### src/rtl/tcam_route_loader.sv
// tcam_route_loader: control-plane writer for the route-lookup TCAM.
// Accepts add / clear-all (and delete when ROUTE_DEL_EN is defined) commands,
// converts prefix/length into {network, mask, if_idx} entries, tracks slot
// occupancy and returns one status response per command.
// Build option: ROUTE_DEL_EN adds a per-slot {network, len} shadow store,
// the SEARCH state and the delete op (2'b10).
module tcam_route_loader #(
  parameter int SIZE  = 32,
  parameter int IDX_W = 8
) (
  input  logic             clk,
  input  logic             rst,
  input  logic             cmd_valid,
  output logic             cmd_ready,
  input  logic [1:0]       cmd_op,
  input  logic [31:0]      cmd_prefix,
  input  logic [5:0]       cmd_len,
  input  logic [3:0]       cmd_if,
  output logic             rsp_valid,
  input  logic             rsp_ready,
  output logic             rsp_ok,
  output logic [IDX_W-1:0] rsp_index,
  output logic             tcam_wr_en,
  output logic [IDX_W-1:0] tcam_wr_index,
  output logic [67:0]      tcam_wr_data,
  output logic [IDX_W-1:0] route_count
);

  localparam int SW = (SIZE > 1) ? $clog2(SIZE) : 1;
  localparam int CW = $clog2(SIZE + 1);

  typedef enum logic [2:0] {
    INIT,
    IDLE,
`ifdef ROUTE_DEL_EN
    SEARCH,
`endif
    WRITE,
    RESP
  } state_t;

  state_t            state_q, state_d;
  logic [CW-1:0]     cnt_q, cnt_d;
  logic              clr_q, clr_d;
  logic [SIZE-1:0]   occ_q, occ_d;
  logic [IDX_W-1:0]  count_d;
  logic [IDX_W-1:0]  pend_q, pend_d;
  logic              rsp_valid_d, rsp_ok_d;
  logic [IDX_W-1:0]  rsp_index_d;
  logic              wr_en_d;
  logic [IDX_W-1:0]  wr_index_d;
  logic [67:0]       wr_data_d;

  logic [31:0]       mask, net;
  logic              len_ok, any_free;
  logic [SW-1:0]     free_idx;

`ifdef ROUTE_DEL_EN
  logic [31:0]       sh_net [SIZE];
  logic [5:0]        sh_len [SIZE];
  logic [31:0]       key_net_q, key_net_d;
  logic [5:0]        key_len_q, key_len_d;
  logic              sh_wr, sh_clr_all, sh_clr_one, hit;
  logic [SW-1:0]     slot;
`endif

  assign cmd_ready = (state_q == IDLE);

  // Command decode helpers: mask/network of the incoming prefix and lowest free slot.
  always_comb begin
    len_ok   = (cmd_len <= 6'd32);
    mask     = (cmd_len == 6'd0 || !len_ok) ? '0 : (32'hFFFF_FFFF << (6'd32 - cmd_len));
    net      = cmd_prefix & mask;
    any_free = ~&occ_q;
    free_idx = '0;
    // Scan from the top so the lowest free slot is the last one assigned.
    for (int unsigned i = 0; i < SIZE; i++) begin
      if (!occ_q[SIZE-1-i]) free_idx = SW'(SIZE - 1 - i);
    end
  end

`ifdef ROUTE_DEL_EN
  assign slot = cnt_q[SW-1:0];
  assign hit  = occ_q[slot] && (sh_len[slot] == key_len_q) && (sh_net[slot] == key_net_q);
`endif

  // Next-state and next-output logic for the loader FSM.
  always_comb begin
    state_d     = state_q;
    cnt_d       = cnt_q;
    clr_d       = clr_q;
    occ_d       = occ_q;
    count_d     = route_count;
    pend_d      = pend_q;
    rsp_valid_d = rsp_valid;
    rsp_ok_d    = rsp_ok;
    rsp_index_d = rsp_index;
    wr_en_d     = 1'b0;
    wr_index_d  = tcam_wr_index;
    wr_data_d   = tcam_wr_data;
`ifdef ROUTE_DEL_EN
    key_net_d   = key_net_q;
    key_len_d   = key_len_q;
    sh_wr       = 1'b0;
    sh_clr_all  = 1'b0;
    sh_clr_one  = 1'b0;
`endif
    unique case (state_q)
      INIT: begin
        // The counter runs one past the last slot so cmd_ready follows the final strobe.
        if (cnt_q == CW'(SIZE)) begin
          cnt_d = '0;
          if (clr_q) begin
            clr_d       = 1'b0;
            rsp_valid_d = 1'b1;
            rsp_ok_d    = 1'b1;
            rsp_index_d = '0;
            state_d     = RESP;
          end else begin
            state_d = IDLE;
          end
        end else begin
          wr_en_d    = 1'b1;
          wr_index_d = IDX_W'(cnt_q);
          wr_data_d  = '0;
          cnt_d      = cnt_q + CW'(1);
        end
      end
      IDLE: begin
        if (cmd_valid) begin
          rsp_valid_d = 1'b1;
          rsp_ok_d    = 1'b0;
          rsp_index_d = '0;
          state_d     = RESP;
          unique case (cmd_op)
            2'b00: begin
              if (len_ok && any_free) begin
                rsp_valid_d     = 1'b0;
                wr_en_d         = 1'b1;
                wr_index_d      = IDX_W'(free_idx);
                wr_data_d       = {net, mask, cmd_if};
                occ_d[free_idx] = 1'b1;
                count_d         = route_count + IDX_W'(1);
                pend_d          = IDX_W'(free_idx);
                state_d         = WRITE;
`ifdef ROUTE_DEL_EN
                sh_wr           = 1'b1;
`endif
              end
            end
            2'b01: begin
              rsp_valid_d = 1'b0;
              occ_d       = '0;
              count_d     = '0;
              cnt_d       = '0;
              clr_d       = 1'b1;
              state_d     = INIT;
`ifdef ROUTE_DEL_EN
              sh_clr_all  = 1'b1;
`endif
            end
`ifdef ROUTE_DEL_EN
            2'b10: begin
              rsp_valid_d = 1'b0;
              key_net_d   = net;
              key_len_d   = cmd_len;
              cnt_d       = '0;
              state_d     = SEARCH;
            end
`endif
            default: ;
          endcase
        end
      end
`ifdef ROUTE_DEL_EN
      SEARCH: begin
        if (hit) begin
          wr_en_d     = 1'b1;
          wr_index_d  = IDX_W'(slot);
          wr_data_d   = '0;
          occ_d[slot] = 1'b0;
          count_d     = route_count - IDX_W'(1);
          pend_d      = IDX_W'(slot);
          sh_clr_one  = 1'b1;
          state_d     = WRITE;
        end else if (cnt_q == CW'(SIZE - 1)) begin
          rsp_valid_d = 1'b1;
          rsp_ok_d    = 1'b0;
          rsp_index_d = '0;
          state_d     = RESP;
        end else begin
          cnt_d = cnt_q + CW'(1);
        end
      end
`endif
      WRITE: begin
        rsp_valid_d = 1'b1;
        rsp_ok_d    = 1'b1;
        rsp_index_d = pend_q;
        state_d     = RESP;
      end
      RESP: begin
        if (rsp_ready) begin
          rsp_valid_d = 1'b0;
          state_d     = IDLE;
        end
      end
      default: state_d = INIT;
    endcase
  end

  // State register and registered outputs.
  always_ff @(posedge clk or posedge rst) begin
    if (rst) begin
      state_q       <= INIT;
      cnt_q         <= '0;
      clr_q         <= 1'b0;
      occ_q         <= '0;
      route_count   <= '0;
      pend_q        <= '0;
      rsp_valid     <= 1'b0;
      rsp_ok        <= 1'b0;
      rsp_index     <= '0;
      tcam_wr_en    <= 1'b0;
      tcam_wr_index <= '0;
      tcam_wr_data  <= '0;
`ifdef ROUTE_DEL_EN
      key_net_q     <= '0;
      key_len_q     <= '0;
`endif
    end else begin
      state_q       <= state_d;
      cnt_q         <= cnt_d;
      clr_q         <= clr_d;
      occ_q         <= occ_d;
      route_count   <= count_d;
      pend_q        <= pend_d;
      rsp_valid     <= rsp_valid_d;
      rsp_ok        <= rsp_ok_d;
      rsp_index     <= rsp_index_d;
      tcam_wr_en    <= wr_en_d;
      tcam_wr_index <= wr_index_d;
      tcam_wr_data  <= wr_data_d;
`ifdef ROUTE_DEL_EN
      key_net_q     <= key_net_d;
      key_len_q     <= key_len_d;
`endif
    end
  end

`ifdef ROUTE_DEL_EN
  // Shadow store of {network, len} per slot, used to match delete requests.
  always_ff @(posedge clk or posedge rst) begin
    if (rst) begin
      for (int unsigned i = 0; i < SIZE; i++) begin
        sh_net[i] <= '0;
        sh_len[i] <= '0;
      end
    end else if (sh_clr_all) begin
      for (int unsigned i = 0; i < SIZE; i++) begin
        sh_net[i] <= '0;
        sh_len[i] <= '0;
      end
    end else if (sh_wr) begin
      sh_net[free_idx] <= net;
      sh_len[free_idx] <= cmd_len;
    end else if (sh_clr_one) begin
      sh_net[slot] <= '0;
      sh_len[slot] <= '0;
    end
  end
`endif

endmodule

### config.mk
export PLATFORM = asap7
export DESIGN_NAME = tcam_route_loader
export DESIGN_NICKNAME = d
export VERILOG_FILES = /design/src/rtl/tcam_route_loader.sv
export SDC_FILE = /design/constraint.sdc
export NUM_CORES = 1
export LEC_CHECK = 0
export BUFFER_PORTS_ARGS = -buffer_cell BUFx2_ASAP7_75t_R
export CELL_PAD_IN_SITES_DETAIL_PLACEMENT = 1
export CELL_PAD_IN_SITES_GLOBAL_PLACEMENT = 1
export CORE_MARGIN = 1
export CORE_UTILIZATION = 45
export CORNER = WC
export DETAILED_ROUTE_END_ITERATION = 10
export PLACE_DENSITY_LB_ADDON = 0.25
export SLEW_MARGIN = 20
export SYNTH_ARGS = -nofsm -noshare
export SYNTH_HDL_FRONTEND = slang
export SYNTH_SLANG_ARGS = --single-unit
### constraint.sdc
# times in ps, capacitances in fF
create_clock -name clk -period 870 [get_ports clk]
set_input_delay 174 -clock clk [delete_from_list [all_inputs] [get_ports clk]]
set_output_delay 174 -clock clk [all_outputs]
set_load 1 [all_outputs]
==> out/metrics.csv, run 1 <==
stage;metric;value;unit
run_status;status;completed;
pwr;pwr-share-clk;29.3;%
pwr;p_switching;0.190;mW
yosys;synth-async-reset-ratio;100;%
floorplanning;start_util;46.0;%
drt;drt_first_pass_iters;3;
sta;fmax;1380;MHz
setup_path;path_class;flip-flop to primary output;
final_layout;final_cells;1062;
drt;antenna_left;0;
drt;drt_first_iter_violations;202;
global_route;grt_overflow;0;
global_route;grt_usage;10.4;%
clock_network;clk_pin_slew;24;ps
hold_path;hold_depth;3;
sta;rsz0062_at_grt;false;
yosys;netlist_area;102;sq um
sta;setup_tns;0;ps
place;port_buffers;138;
drt;routed_via_density;7.15;
pwr;internal_power;0.306;mW
pwr;power_frac_seq;37.6;%
pwr;power_leakage;1250;nW
clock_network;cts_tree;done;
setup_path;path_depth;6;
final_layout;fillerInstances;1587;
drt;avgRoutedWirePerCell;2.34;microns
floorplanning;die_area;292;sq um
clock_network;clock_latency;124;ps
pwr;peakVddDrop;1.51;mV
clock_network;htree_levels;4;
setup_path;critical_path_peak_fanout;14;
yosys;synth_area_per_cell;0.142;sq um
clock_network;clock-root-buffer;BUFx4;
yosys;yosys_warnings;1;
pwr;finalPower;0.497;mW
place;gp_congestion;0.568;
setup_path;reg2reg_depth;8;
floorplanning;core;223;sq um
clock_network;clk_path_buf_depth;2;
global_route;grt_pass1_vias;7078;
final_layout;layout-drive-gt1-share;25.9;%
setup_path;cp_num_buf_inv;5;
setup_path;critical_path.endpoint_type;primary output;
clock_network;cts-hold-fix-buffers;0;
sta;slew_headroom;25.1;%
yosys;yosys.cell_types.count;35;
floorplanning;fp-row-count;55;
place;place_hpwl;1.80;mm
floorplanning;die_w;17.1;microns
sta;finalSetupViolations;0;
yosys;ys_seq_area_share;50.3;%
setup_path;path_delay_family;buffers and inverters;
clock_network;cts_sinks;136;
final_layout;area_growth;18.6;%
final_layout;diodes;0;
hold_path;hp-class;input port to flip-flop;
setup_path;max_stage_delay;85;ps
floorplanning;die_h;17.1;microns
drt;drc;0;
place;dpl.cell_count;1029;
global_route;grt_max_degree;83;
sta;fin_crit;726;ps
setup_path;path_cells;BUFx2 -> INVx1 -> NAND2x1 -> INVx1 -> BUFx2 -> BUFx2;
sta;hold_ws;76.7;ps
drt;vias;7594;
final_layout;fin_nets;987;
yosys;synth_flop_cell;DFFASRHQNx1;
setup_path;cp-start-kind;flip-flop;
setup_path;cp.arrival;552;ps
sta;hold_viol;0;
setup_path;path_common_cell;BUFx2;
pwr;p_per_area;4090;nW/um^2
global_route;grt_pass1_wl;3.81;mm
yosys;syn_inst;721;
setup_path;crit_required;696;ps
drt;totalWireLength;2.48;mm
sta;drv_slew;0;
sta;tightest_slew;240;ps
yosys;yosys_register_bits;136;
clock_network;cts_setup_buffers;0;
clock_network;post_cts_resized;0;
job;cap_violations;0;
pwr;comb_power_share;33.2;%
floorplanning;ios;144;
setup_path;slowest_stage;DFFASRHQNx1;
final_layout;fin_util;54.5;%
clock_network;cts_buffers;17;
pwr;switching_share;38.3;%
sta;worst_clock_skew;8.28;ps
sta;period_share;83.5;%
==> layout by cell type (no fill, tap or decap), types with 2 or more instances in the layout <==
cell / n
AND2x2: 8
AND2x4: 2
AND3x1: 15
AND4x1: 4
AO21x1: 53
AO22x1: 3
AO32x1: 47
AOI21x1: 9
AOI22x1: 2
BUFx10: 18
BUFx2: 143
BUFx8: 2
DFFASRHQNx1: 136
INVx1: 139
INVx3: 3
INVx4: 3
INVx5: 3
INVx6: 2
NAND2x1: 16
NAND2x2: 2
NOR2x1: 30
OA211x2: 8
OA21x2: 25
OAI21x1: 22
OAI22x1: 40
OR2x2: 14
OR3x1: 29
OR4x1: 17
TIEHIx1: 136
TIELOx1: 5
XNOR2x2: 3
XOR2x2: 2
==> path summary, 6_finish.rpt <==
kind | from | to | slack [ps]
worst min register to register | tcam_wr_data[9] | tcam_wr_data[9] | 83
min in group asynchronous | rst | tcam_wr_data[25] | 92
worst min-delay path | cmd_prefix[22] | tcam_wr_data[58] | 77
worst max register to register | occ_q[2] | tcam_wr_index[1] | 169
worst max-delay path | state_q[0] | cmd_ready | 144
max in group asynchronous | rst | tcam_wr_data[67] | 548
==> power groups by stage <==
stage | sequential [mW] | combinational, mW | clock [mW]
finish | 0.187 | 0.165 | 0.146
global route | 0.189 | 0.174 | 0.151
CTS | 0.187 | 0.165 | 0.147
detailed placement | 0.189 | 0.165 | 0
global placement | 0.188 | 0.164 | 0
floorplan | 0.181 | 0.137 | 0
==> tightest hold or removal path: cells and delay by family <==
kind	cells	cell delay (ps)
buffers and inverters	2	37
AOI/OAI and AO/OA	1	13
==> registers in the layout, indices dropped and copies added, names as in the netlist <==
register       flops
tcam_wr_data      68
occ_q             32
route_count        8
cnt_q              6
tcam_wr_index      6
pend_q             5
rsp_index          5
state_q            2
clr_q              1
rsp_ok             1
rsp_valid          1
tcam_wr_en         1
==> Yosys cell counts, types with 2 or more instances <==
master / number / area share [%]
AND2x2: 8 / 0.68
AND2x4: 2 / 0.28
AND3x1: 15 / 1.3
AND4x1: 4 / 0.40
AO21x1: 53 / 4.5
AO22x1: 3 / 0.38
AO32x1: 47 / 5.4
AOI21x1: 9 / 1.0
AOI22x1: 2 / 0.28
BUFx2: 70 / 5.0
BUFx3: 14 / 1.2
DFFASRHQNx1: 136 / 50
INVx1: 140 / 6.0
NAND2x1: 16 / 1.4
NAND2x2: 2 / 0.28
NOR2x1: 30 / 2.6
OA211x2: 8 / 0.91
OA21x2: 25 / 2.5
OAI21x1: 22 / 2.5
OAI22x1: 40 / 5.7
OR2x2: 14 / 1.2
OR3x1: 29 / 2.5
OR4x1: 17 / 1.7
XNOR2x2: 3 / 0.47
XOR2x2: 2 / 0.31
==> cells by family (layout without fill, tap and decap cells) <==
kind of cell	count (synthesis)	count (layout)	share of synthesized area, %
AOI/OAI and AO/OA	211	211	23.6
xor gates and xnor gates	5	5	0.783
buffers and inverters	227	319	12.5
DFF	136	136	50.3
other	2	141	0.0854
and+or+nand+nor	140	140	12.7
==> final cells by class <==
type                    instances  area, sq um  share of cell area, %
clock inverters                11         1.25                   1.03
repair buffers                146         11.0                   9.03
clock buffers                  21         4.13                   3.39
well taps                     110         3.21                   2.64
multi-input cells             356         38.0                   31.3
tie cells                     141         6.17                   5.07
inverters                     141         6.23                   5.12
flip-flops and latches        136         51.6                   42.4
==> metrics by stage <==
step	instance area (sq um)	setup WS, ps
2_1_floorplan	109	48.4
3_3_place_gp	116	145
3_5_place_dp	116	140
4_1_cts	121	136
5_1_grt	122	111
6_report	122	144
==> routing by layer <==
| metal | track usage (%) | up-vias | wire length (microns) |
|---|---|---|---|
| M2 | 25.0 | 4322 | 970 |
| M6 | 0 | 0 | 0 |
| M4 | 3.62 | 101 | 242 |
| M3 | 19.9 | 476 | 1180 |
| M1 | - | 2695 | - |
| M5 | 3.01 | 0 | 91 |
| M7 | 0 | - | 0 |
Power figures use the tool's default switching activity.
==> run 2: changes to the inputs <==
Settings changed: CORE_UTILIZATION 45 to 41.
Clock period 870 ps to 640 ps, I/O delays scaled along.
==> run 2 against run 1 <==
  * First-iteration DRC count increased by 11%
  * Count of clock-buffer cells in the layout decreased by 1
  * Combinational power increased by 46%
  * Via count increased by 0.75%
  * Wire length decreased by 3.5%
  * Hold slack got worse by 48 ps
  * Non-clock buffer count increased by 27
  * Sequential cell count unchanged
  * Clock power increased by 27%
  * Power increased by 34%
  * Utilization decreased by 4.6 points
  * Critical endpoint is now tcam_wr_data[51]
==> out/metrics.csv, run 2 (synthesis gave the netlist of run 1 again) <==
stage;metric;value;unit;change
run_status;status;completed;;
drt;drt_first_iter_violations;224;;+11%
hold_path;hp-class;input port to flip-flop;;
drt;antenna_left;0;;unchanged
pwr;switching_share;37.6;%;-0.71 points
final_layout;regMostFlops;tcam_wr_data;;
floorplanning;ios;144;;unchanged
floorplanning;core;247;sq um;+11%
hold_path;hold_end;tcam_wr_data[54];;
clock_network;post_cts_resized;0;;unchanged
pwr;internal_power;0.416;mW;+36%
floorplanning;die_area;317;sq um;+8.6%
setup_path;slowest_stage;DFFASRHQNx1;;
setup_path;path_class;flip-flop to flip-flop;;
setup_path;path_common_cell;OR4x1;;
final_layout;multi_input_area;38.0;sq um;unchanged
job;cap_violations;0;;unchanged
drt;routed_via_density;7.01;;-2.0%
drt;top_layer;M5;;
hold_path;min_from;cmd_prefix[18];;
clock_network;clock_latency;125;ps;about the same
pwr;power_leakage;1280;nW;+2.6%
floorplanning;die_w;17.8;microns;+4.2%
sta;drv_slew;0;;unchanged
place;port_buffers;138;;unchanged
clock_network;htree_levels;4;;unchanged
drt;wl_m2;975;microns;+0.52%
setup_path;path_cells;OR4x1 -> OR4x1 -> OA211x2 -> NAND2x1 -> AND2x4 -> BUFx3 -> AO32x1;;
final_layout;area_growth;20.4;%;
pwr;pwr-share-clk;27.7;%;-1.6 points
global_route;grt_pass1_vias;6941;;-1.9%
sta;hold_viol;0;;unchanged
global_route;grt_usage;9.10;%;-1.3 points
floorplanning;fp-row-count;58;;+5.5%
floorplanning;start_util;41.5;%;-4.5 points
setup_path;crit_required;730;ps;+34 ps
global_route;grt_pass1_wl;3.70;mm;-2.7%
clock_network;clock-root-buffer;BUFx4;;
final_layout;final_cell_mix;BUFx2, INVx1, DFFASRHQNx1, TIEHIx1, AO21x1;;
drt;m3_wirelength;1.13;mm;-4.3%
final_layout;fin_nets;1014;;+2.7%
sta;tightest_slew;164;ps;-76.2 ps
clock_network;cts_buffers;17;;unchanged
sta;setup_tns;0;ps;unchanged
sta;slew_headroom;48.9;%;+24 points
clock_network;clk_pin_slew;23;ps;about the same
drt;drc;0;;unchanged
clock_network;cts-hold-fix-buffers;0;;unchanged
place;place_ws;32.4;ps;-107 ps
global_route;grt_overflow;0;;unchanged
global_route;grt_max_degree;71;;-14%
pwr;power_frac_seq;36.3;%;-1.3 points
drt;totalWireLength;2.39;mm;-3.5%
setup_path;critical_path_peak_fanout;38;;+24
final_layout;diodes;0;;unchanged
pwr;comb_power_share;36.0;%;+2.8 points
final_layout;final_common_cell;BUFx2;;
floorplanning;die_h;17.8;microns;+4.2%
sta;worst_clock_skew;8.47;ps;+0.194 ps
final_layout;regArea;51.6;sq um;unchanged
drt;wl_m4;216;microns;-11%
drt;vias;7651;;+0.75%
setup_path;r2r-end;tcam_wr_data[51];;
drt;avgRoutedWirePerCell;2.19;microns;-6.2%
final_layout;fillerInstances;1678;;+5.7%
clock_network;clk_path_buf_depth;2;;unchanged
clock_network;cts_sinks;136;;unchanged
sta;fin_crit;616;ps;
sta;setup_ws;24.2;ps;-120 ps
sta;period_share;96.2;%;
drt;drt_first_pass_iters;4;;+1
setup_path;cp.arrival;706;ps;+154 ps
setup_path;reg2reg_depth;7;;-1
setup_path;r2r_start;occ_q[29];;
final_layout;largest_reg_flops;68;;unchanged
sta;rsz0062_at_grt;false;;
clock_network;cts_setup_buffers;0;;unchanged
setup_path;critical_path.endpoint_type;flip-flop;;
setup_path;r2r_setup_slack;24;ps;-144 ps
place;place_hpwl;1.77;mm;-1.4%
pwr;p_per_area;5410;nW/um^2;+32%
setup_path;max_stage_delay;113;ps;+28 ps
place;gp_congestion;0.558;;-1.7%
hold_path;hold_depth;3;;unchanged
clock_network;cts_tree;done;;
final_layout;top_regs;tcam_wr_data: 68 flops, occ_q: 32 flops, route_count: 8 flops;;
pwr;p_switching;0.251;mW;+32%
sta;fmax;1620;MHz;
setup_path;cp-start-kind;flip-flop;;
final_layout;layout-drive-gt1-share;27.8;%;+1.8 points
sta;finalSetupViolations;0;;unchanged
pwr;peakVddDrop;2.03;mV;+35%
==> run 2: cell types whose count changed in the layout (fill, tap and decap cells not counted) <==
cell / before / now
BUFx10: 18 / 17
INVx6: 2 / 1
BUFx3: 1 / 4
BUFx5: 0 / 1
BUFx2: 143 / 166
INVx4: 3 / 2
==> run 2: metal layers <==
| layer | up-vias | GRT usage, % |
|---|---|---|
| M1 | 2746 | - |
| M2 | 4325 | 23.0 |
| M3 | 486 | 16.6 |
| M4 | 94 | 2.87 |
| M5 | 0 | 2.64 |
| M6 | 0 | 0 |
| M7 | - | 0 |
==> run 2: layout make-up <==
class                   count  share of cell area [%]
clock buffers              20                    3.18
clock inverters             9                   0.839
inverters                 141                    5.06
multi-input cells         356                    30.8
flip-flops and latches    136                    41.8
well taps                 116                    2.74
tie cells                 141                    5.00
repair buffers            173                    10.6
==> run 2: metrics by stage <==
step                      util [%]  cells  total power, mW  hold slack, ps  area, sq um
after floorplan                  -    860            0.431            79.1          109
after global placement        47.8   1062            0.484            83.0          118
after detailed placement      47.8   1062            0.486            83.8          118
after CTS                     49.8   1091            0.672            26.0          123
after global routing          50.0   1092            0.696            22.4          123
final                         50.0   1092            0.668            28.7          123
==> run 2: power by group through the flow <==
stage	clock [mW]	sequential, mW	combinational, mW
floorplan	0	0.246	0.186
global placement	0	0.245	0.239
detailed placement	0	0.246	0.240
CTS	0.188	0.242	0.241
global route	0.195	0.246	0.255
finish	0.185	0.242	0.241
==> run 2: worst max-delay path by stage <==
stage	end	depth (start not counted)	start	slack, ps
after global placement	occ_q[3]	9	cmd_len[1]	41
after detailed placement	occ_q[3]	9	cmd_len[1]	32
final	tcam_wr_data[51]	7	occ_q[29]	24
after floorplan	tcam_wr_data[10]	9	cmd_len[3]	45
after CTS	tcam_wr_data[13]	7	occ_q[14]	31
after global routing	tcam_wr_data[17]	7	occ_q[29]	7
==> run 2: critical path, delay by kind of cell (launching register included) <==
family / cells / cell delay, ps
AOI/OAI and AO/OA: 2 / 134
and+or+nand+nor: 4 / 240
buffers and inverters: 1 / 84
DFF: 1 / 113
==> run 3: changes to the inputs <==
Settings changed: CORE_ASPECT_RATIO set to 1.4.
==> run 3 against run 2 <==
  * Global-route usage rose by 0.61 points
  * Wire length rose by 3.8%
  * Die area rose by 0.29%
  * Clock power barely moved
  * Highest routed layer unchanged
==> out/metrics.csv, run 3 (synthesis gave the netlist of run 1 again) <==
stage;metric;value;unit;change
run_status;status;completed;;
setup_path;path_class;flip-flop to flip-flop;;
pwr;pwr-share-clk;27.7;%;about the same
final_layout;top_regs;tcam_wr_data: 68 flops, occ_q: 32 flops, route_count: 8 flops;;
pwr;switching_share;37.2;%;-0.39 points
global_route;grt_overflow;0;;unchanged
sta;fin_crit;622;ps;+5.81 ps
final_layout;largest_reg_flops;68;;unchanged
setup_path;r2r-end;tcam_wr_data[65];;
floorplanning;die_h;20.7;microns;+16%
drt;antenna_left;0;;unchanged
job;cap_violations;0;;unchanged
setup_path;critical_path_peak_fanout;38;;unchanged
sta;period_share;97.1;%;+0.91 points
sta;rsz0062_at_grt;false;;
final_layout;final_cell_mix;BUFx2, INVx1, DFFASRHQNx1, TIEHIx1, AO21x1;;
sta;worst_clock_skew;8.21;ps;-0.257 ps
place;place_area;119;sq um;+0.89%
drt;avgRoutedWirePerCell;2.22;microns;+1.2%
final_layout;fin_nets;1022;;+0.79%
drt;drt_first_iter_violations;143;;-36%
setup_path;reg2reg_depth;7;;unchanged
global_route;grt_pass1_wl;3.84;mm;+3.7%
drt;vias;7519;;-1.7%
setup_path;r2r_start;occ_q[19];;
floorplanning;fp-row-count;68;;+17%
drt;wl_m2;814;microns;-17%
setup_path;path_delay_family;simple AND/OR/NAND/NOR gates;;
clock_network;clk_pin_slew;22;ps;about the same
setup_path;cp-start-kind;flip-flop;;
pwr;peakVddDrop;1.91;mV;-6.0%
pwr;comb_power_share;36.6;%;+0.6 points
clock_network;clock-root-buffer;BUFx4;;
floorplanning;core;244;sq um;-1.2%
drt;m3_wirelength;1.39;mm;+23%
sta;slew_headroom;47.4;%;-1.5 points
drt;totalWireLength;2.48;mm;+3.8%
final_layout;diodes;0;;unchanged
drt;drc;0;;unchanged
pwr;internal_power;0.423;mW;+1.8%
clock_network;cts_buffers;17;;unchanged
place;place_hpwl;1.91;mm;+7.9%
setup_path;cp_num_buf_inv;1;;unchanged
setup_path;r2r_setup_slack;18;ps;-6 ps
place;gp_congestion;0.569;;+1.9%
final_layout;stdcell_area;125;sq um;+0.98%
pwr;p_switching;0.251;mW;+0.13%
pwr;power_frac_seq;35.8;%;-0.5 points
sta;tightest_slew;168;ps;+4.82 ps
setup_path;max_stage_delay;113;ps;about the same
clock_network;cts_tree;done;;
drt;wl_m4;201;microns;-6.9%
final_layout;fin_util;51.1;%;+1.1 points
sta;hold_viol;0;;unchanged
hold_path;hp-class;input port to async pin;;
drt;drt_first_pass_iters;4;;unchanged
clock_network;cts_setup_buffers;0;;unchanged
setup_path;cp.arrival;711;ps;+5 ps
global_route;grt_pass1_vias;7272;;+4.8%
floorplanning;start_util;42.0;%;+0.52 points
setup_path;crit_required;730;ps;about the same
pwr;power_leakage;1300;nW;+1.2%
place;port_buffers;138;;unchanged
clock_network;clock_latency;125;ps;about the same
setup_path;path_common_cell;OR4x1;;
drt;routed_via_density;6.71;;-4.2%
global_route;grt_usage;9.71;%;+0.61 points
final_layout;final_common_cell;BUFx2;;
sta;drv_slew;0;;unchanged
sta;fmax;1610;MHz;-0.94%
final_layout;regMostFlops;tcam_wr_data;;
floorplanning;die_area;318;sq um;+0.29%
floorplanning;ios;144;;unchanged
final_layout;area_growth;21.6;%;
setup_path;path_cells;OR4x1 -> OR4x1 -> OA211x2 -> NAND2x1 -> AND2x4 -> BUFx4 -> AO32x1;;
global_route;grt_max_degree;79;;+11%
setup_path;slowest_stage;DFFASRHQNx1;;
clock_network;htree_levels;4;;unchanged
final_layout;fillerInstances;1698;;+1.2%
setup_path;path_depth;7;;unchanged
floorplanning;die_w;15.4;microns;-14%
final_layout;layout-drive-gt1-share;28.4;%;+0.59 points
sta;finalSetupViolations;0;;unchanged
pwr;p_per_area;5420;nW/um^2;+0.19%
setup_path;critical_path.endpoint_type;flip-flop;;
clock_network;cts_sinks;136;;unchanged
sta;setup_tns;0;ps;unchanged
clock_network;clk_path_buf_depth;2;;unchanged
-- run 3: changes by cell type in the layout (fill, tap and decap cells not counted), moves of 2 or more --
cell    previous run  this run
INVx5              3         1
BUFx2            166       178
BUFx10            17        19
BUFx3              4         0
-- run 3: area by class of cell --
cell class / instances / area (sq um) / area share [%]
clock inverter: 6 / 0.481 / 0.386
clock buffer: 23 / 4.30 / 3.45
multi-input combinational: 356 / 38.0 / 30.5
tie: 141 / 6.17 / 4.95
inverter: 141 / 6.24 / 5.01
sequential: 136 / 51.6 / 41.4
timing repair buffer: 181 / 13.8 / 11.1
tap: 136 / 3.97 / 3.18
-- run 3: routing by layer --
layer	part of all wire, %	vias up	global-route usage [%]
M7	0	-	0
M6	0	0	0
M5	3.3	0	2.71
M4	8.1	97	3.71
M3	56	385	21.8
M2	33	4275	18.9
M1	-	2762	-
-- run 3: power groups by stage --
stage	registers [mW]	clock network, mW	logic [mW]
2_1_floorplan	0.246	0	0.186
3_3_place_gp	0.244	0	0.245
3_5_place_dp	0.245	0	0.246
4_1_cts	0.242	0.190	0.247
5_1_grt	0.245	0.197	0.261
6_report	0.242	0.187	0.247
-- run 3: stage by stage --
step / std cells / hold WS (ps) / setup WS, ps / power [mW]
global placement: 1089 / 82.5 / 33.0 / 0.489
global route: 1120 / 9.78 / 3.82 / 0.702
finish: 1120 / 17.9 / 18.4 / 0.676
CTS: 1118 / 23.2 / 21.6 / 0.679
detailed placement: 1089 / 83.1 / 25.3 / 0.491
floorplan: 860 / 79.1 / 44.7 / 0.431
-- run 3: worst max-delay path by stage --
stage	start	end	slack, ps
2_1_floorplan	cmd_len[3]	tcam_wr_data[10]	45
3_3_place_gp	cmd_len[1]	tcam_wr_data[55]	33
3_5_place_dp	occ_q[19]	tcam_wr_data[49]	25
4_1_cts	occ_q[19]	tcam_wr_data[65]	22
5_1_grt	occ_q[23]	tcam_wr_data[65]	4
6_report	occ_q[19]	tcam_wr_data[65]	18
-- run 3: timing repair --
action,CTS,global route
hold endpoints to repair,0,0
hold buffers,0,0
endpoints found under the setup margin,0,4
resized for setup,0,1
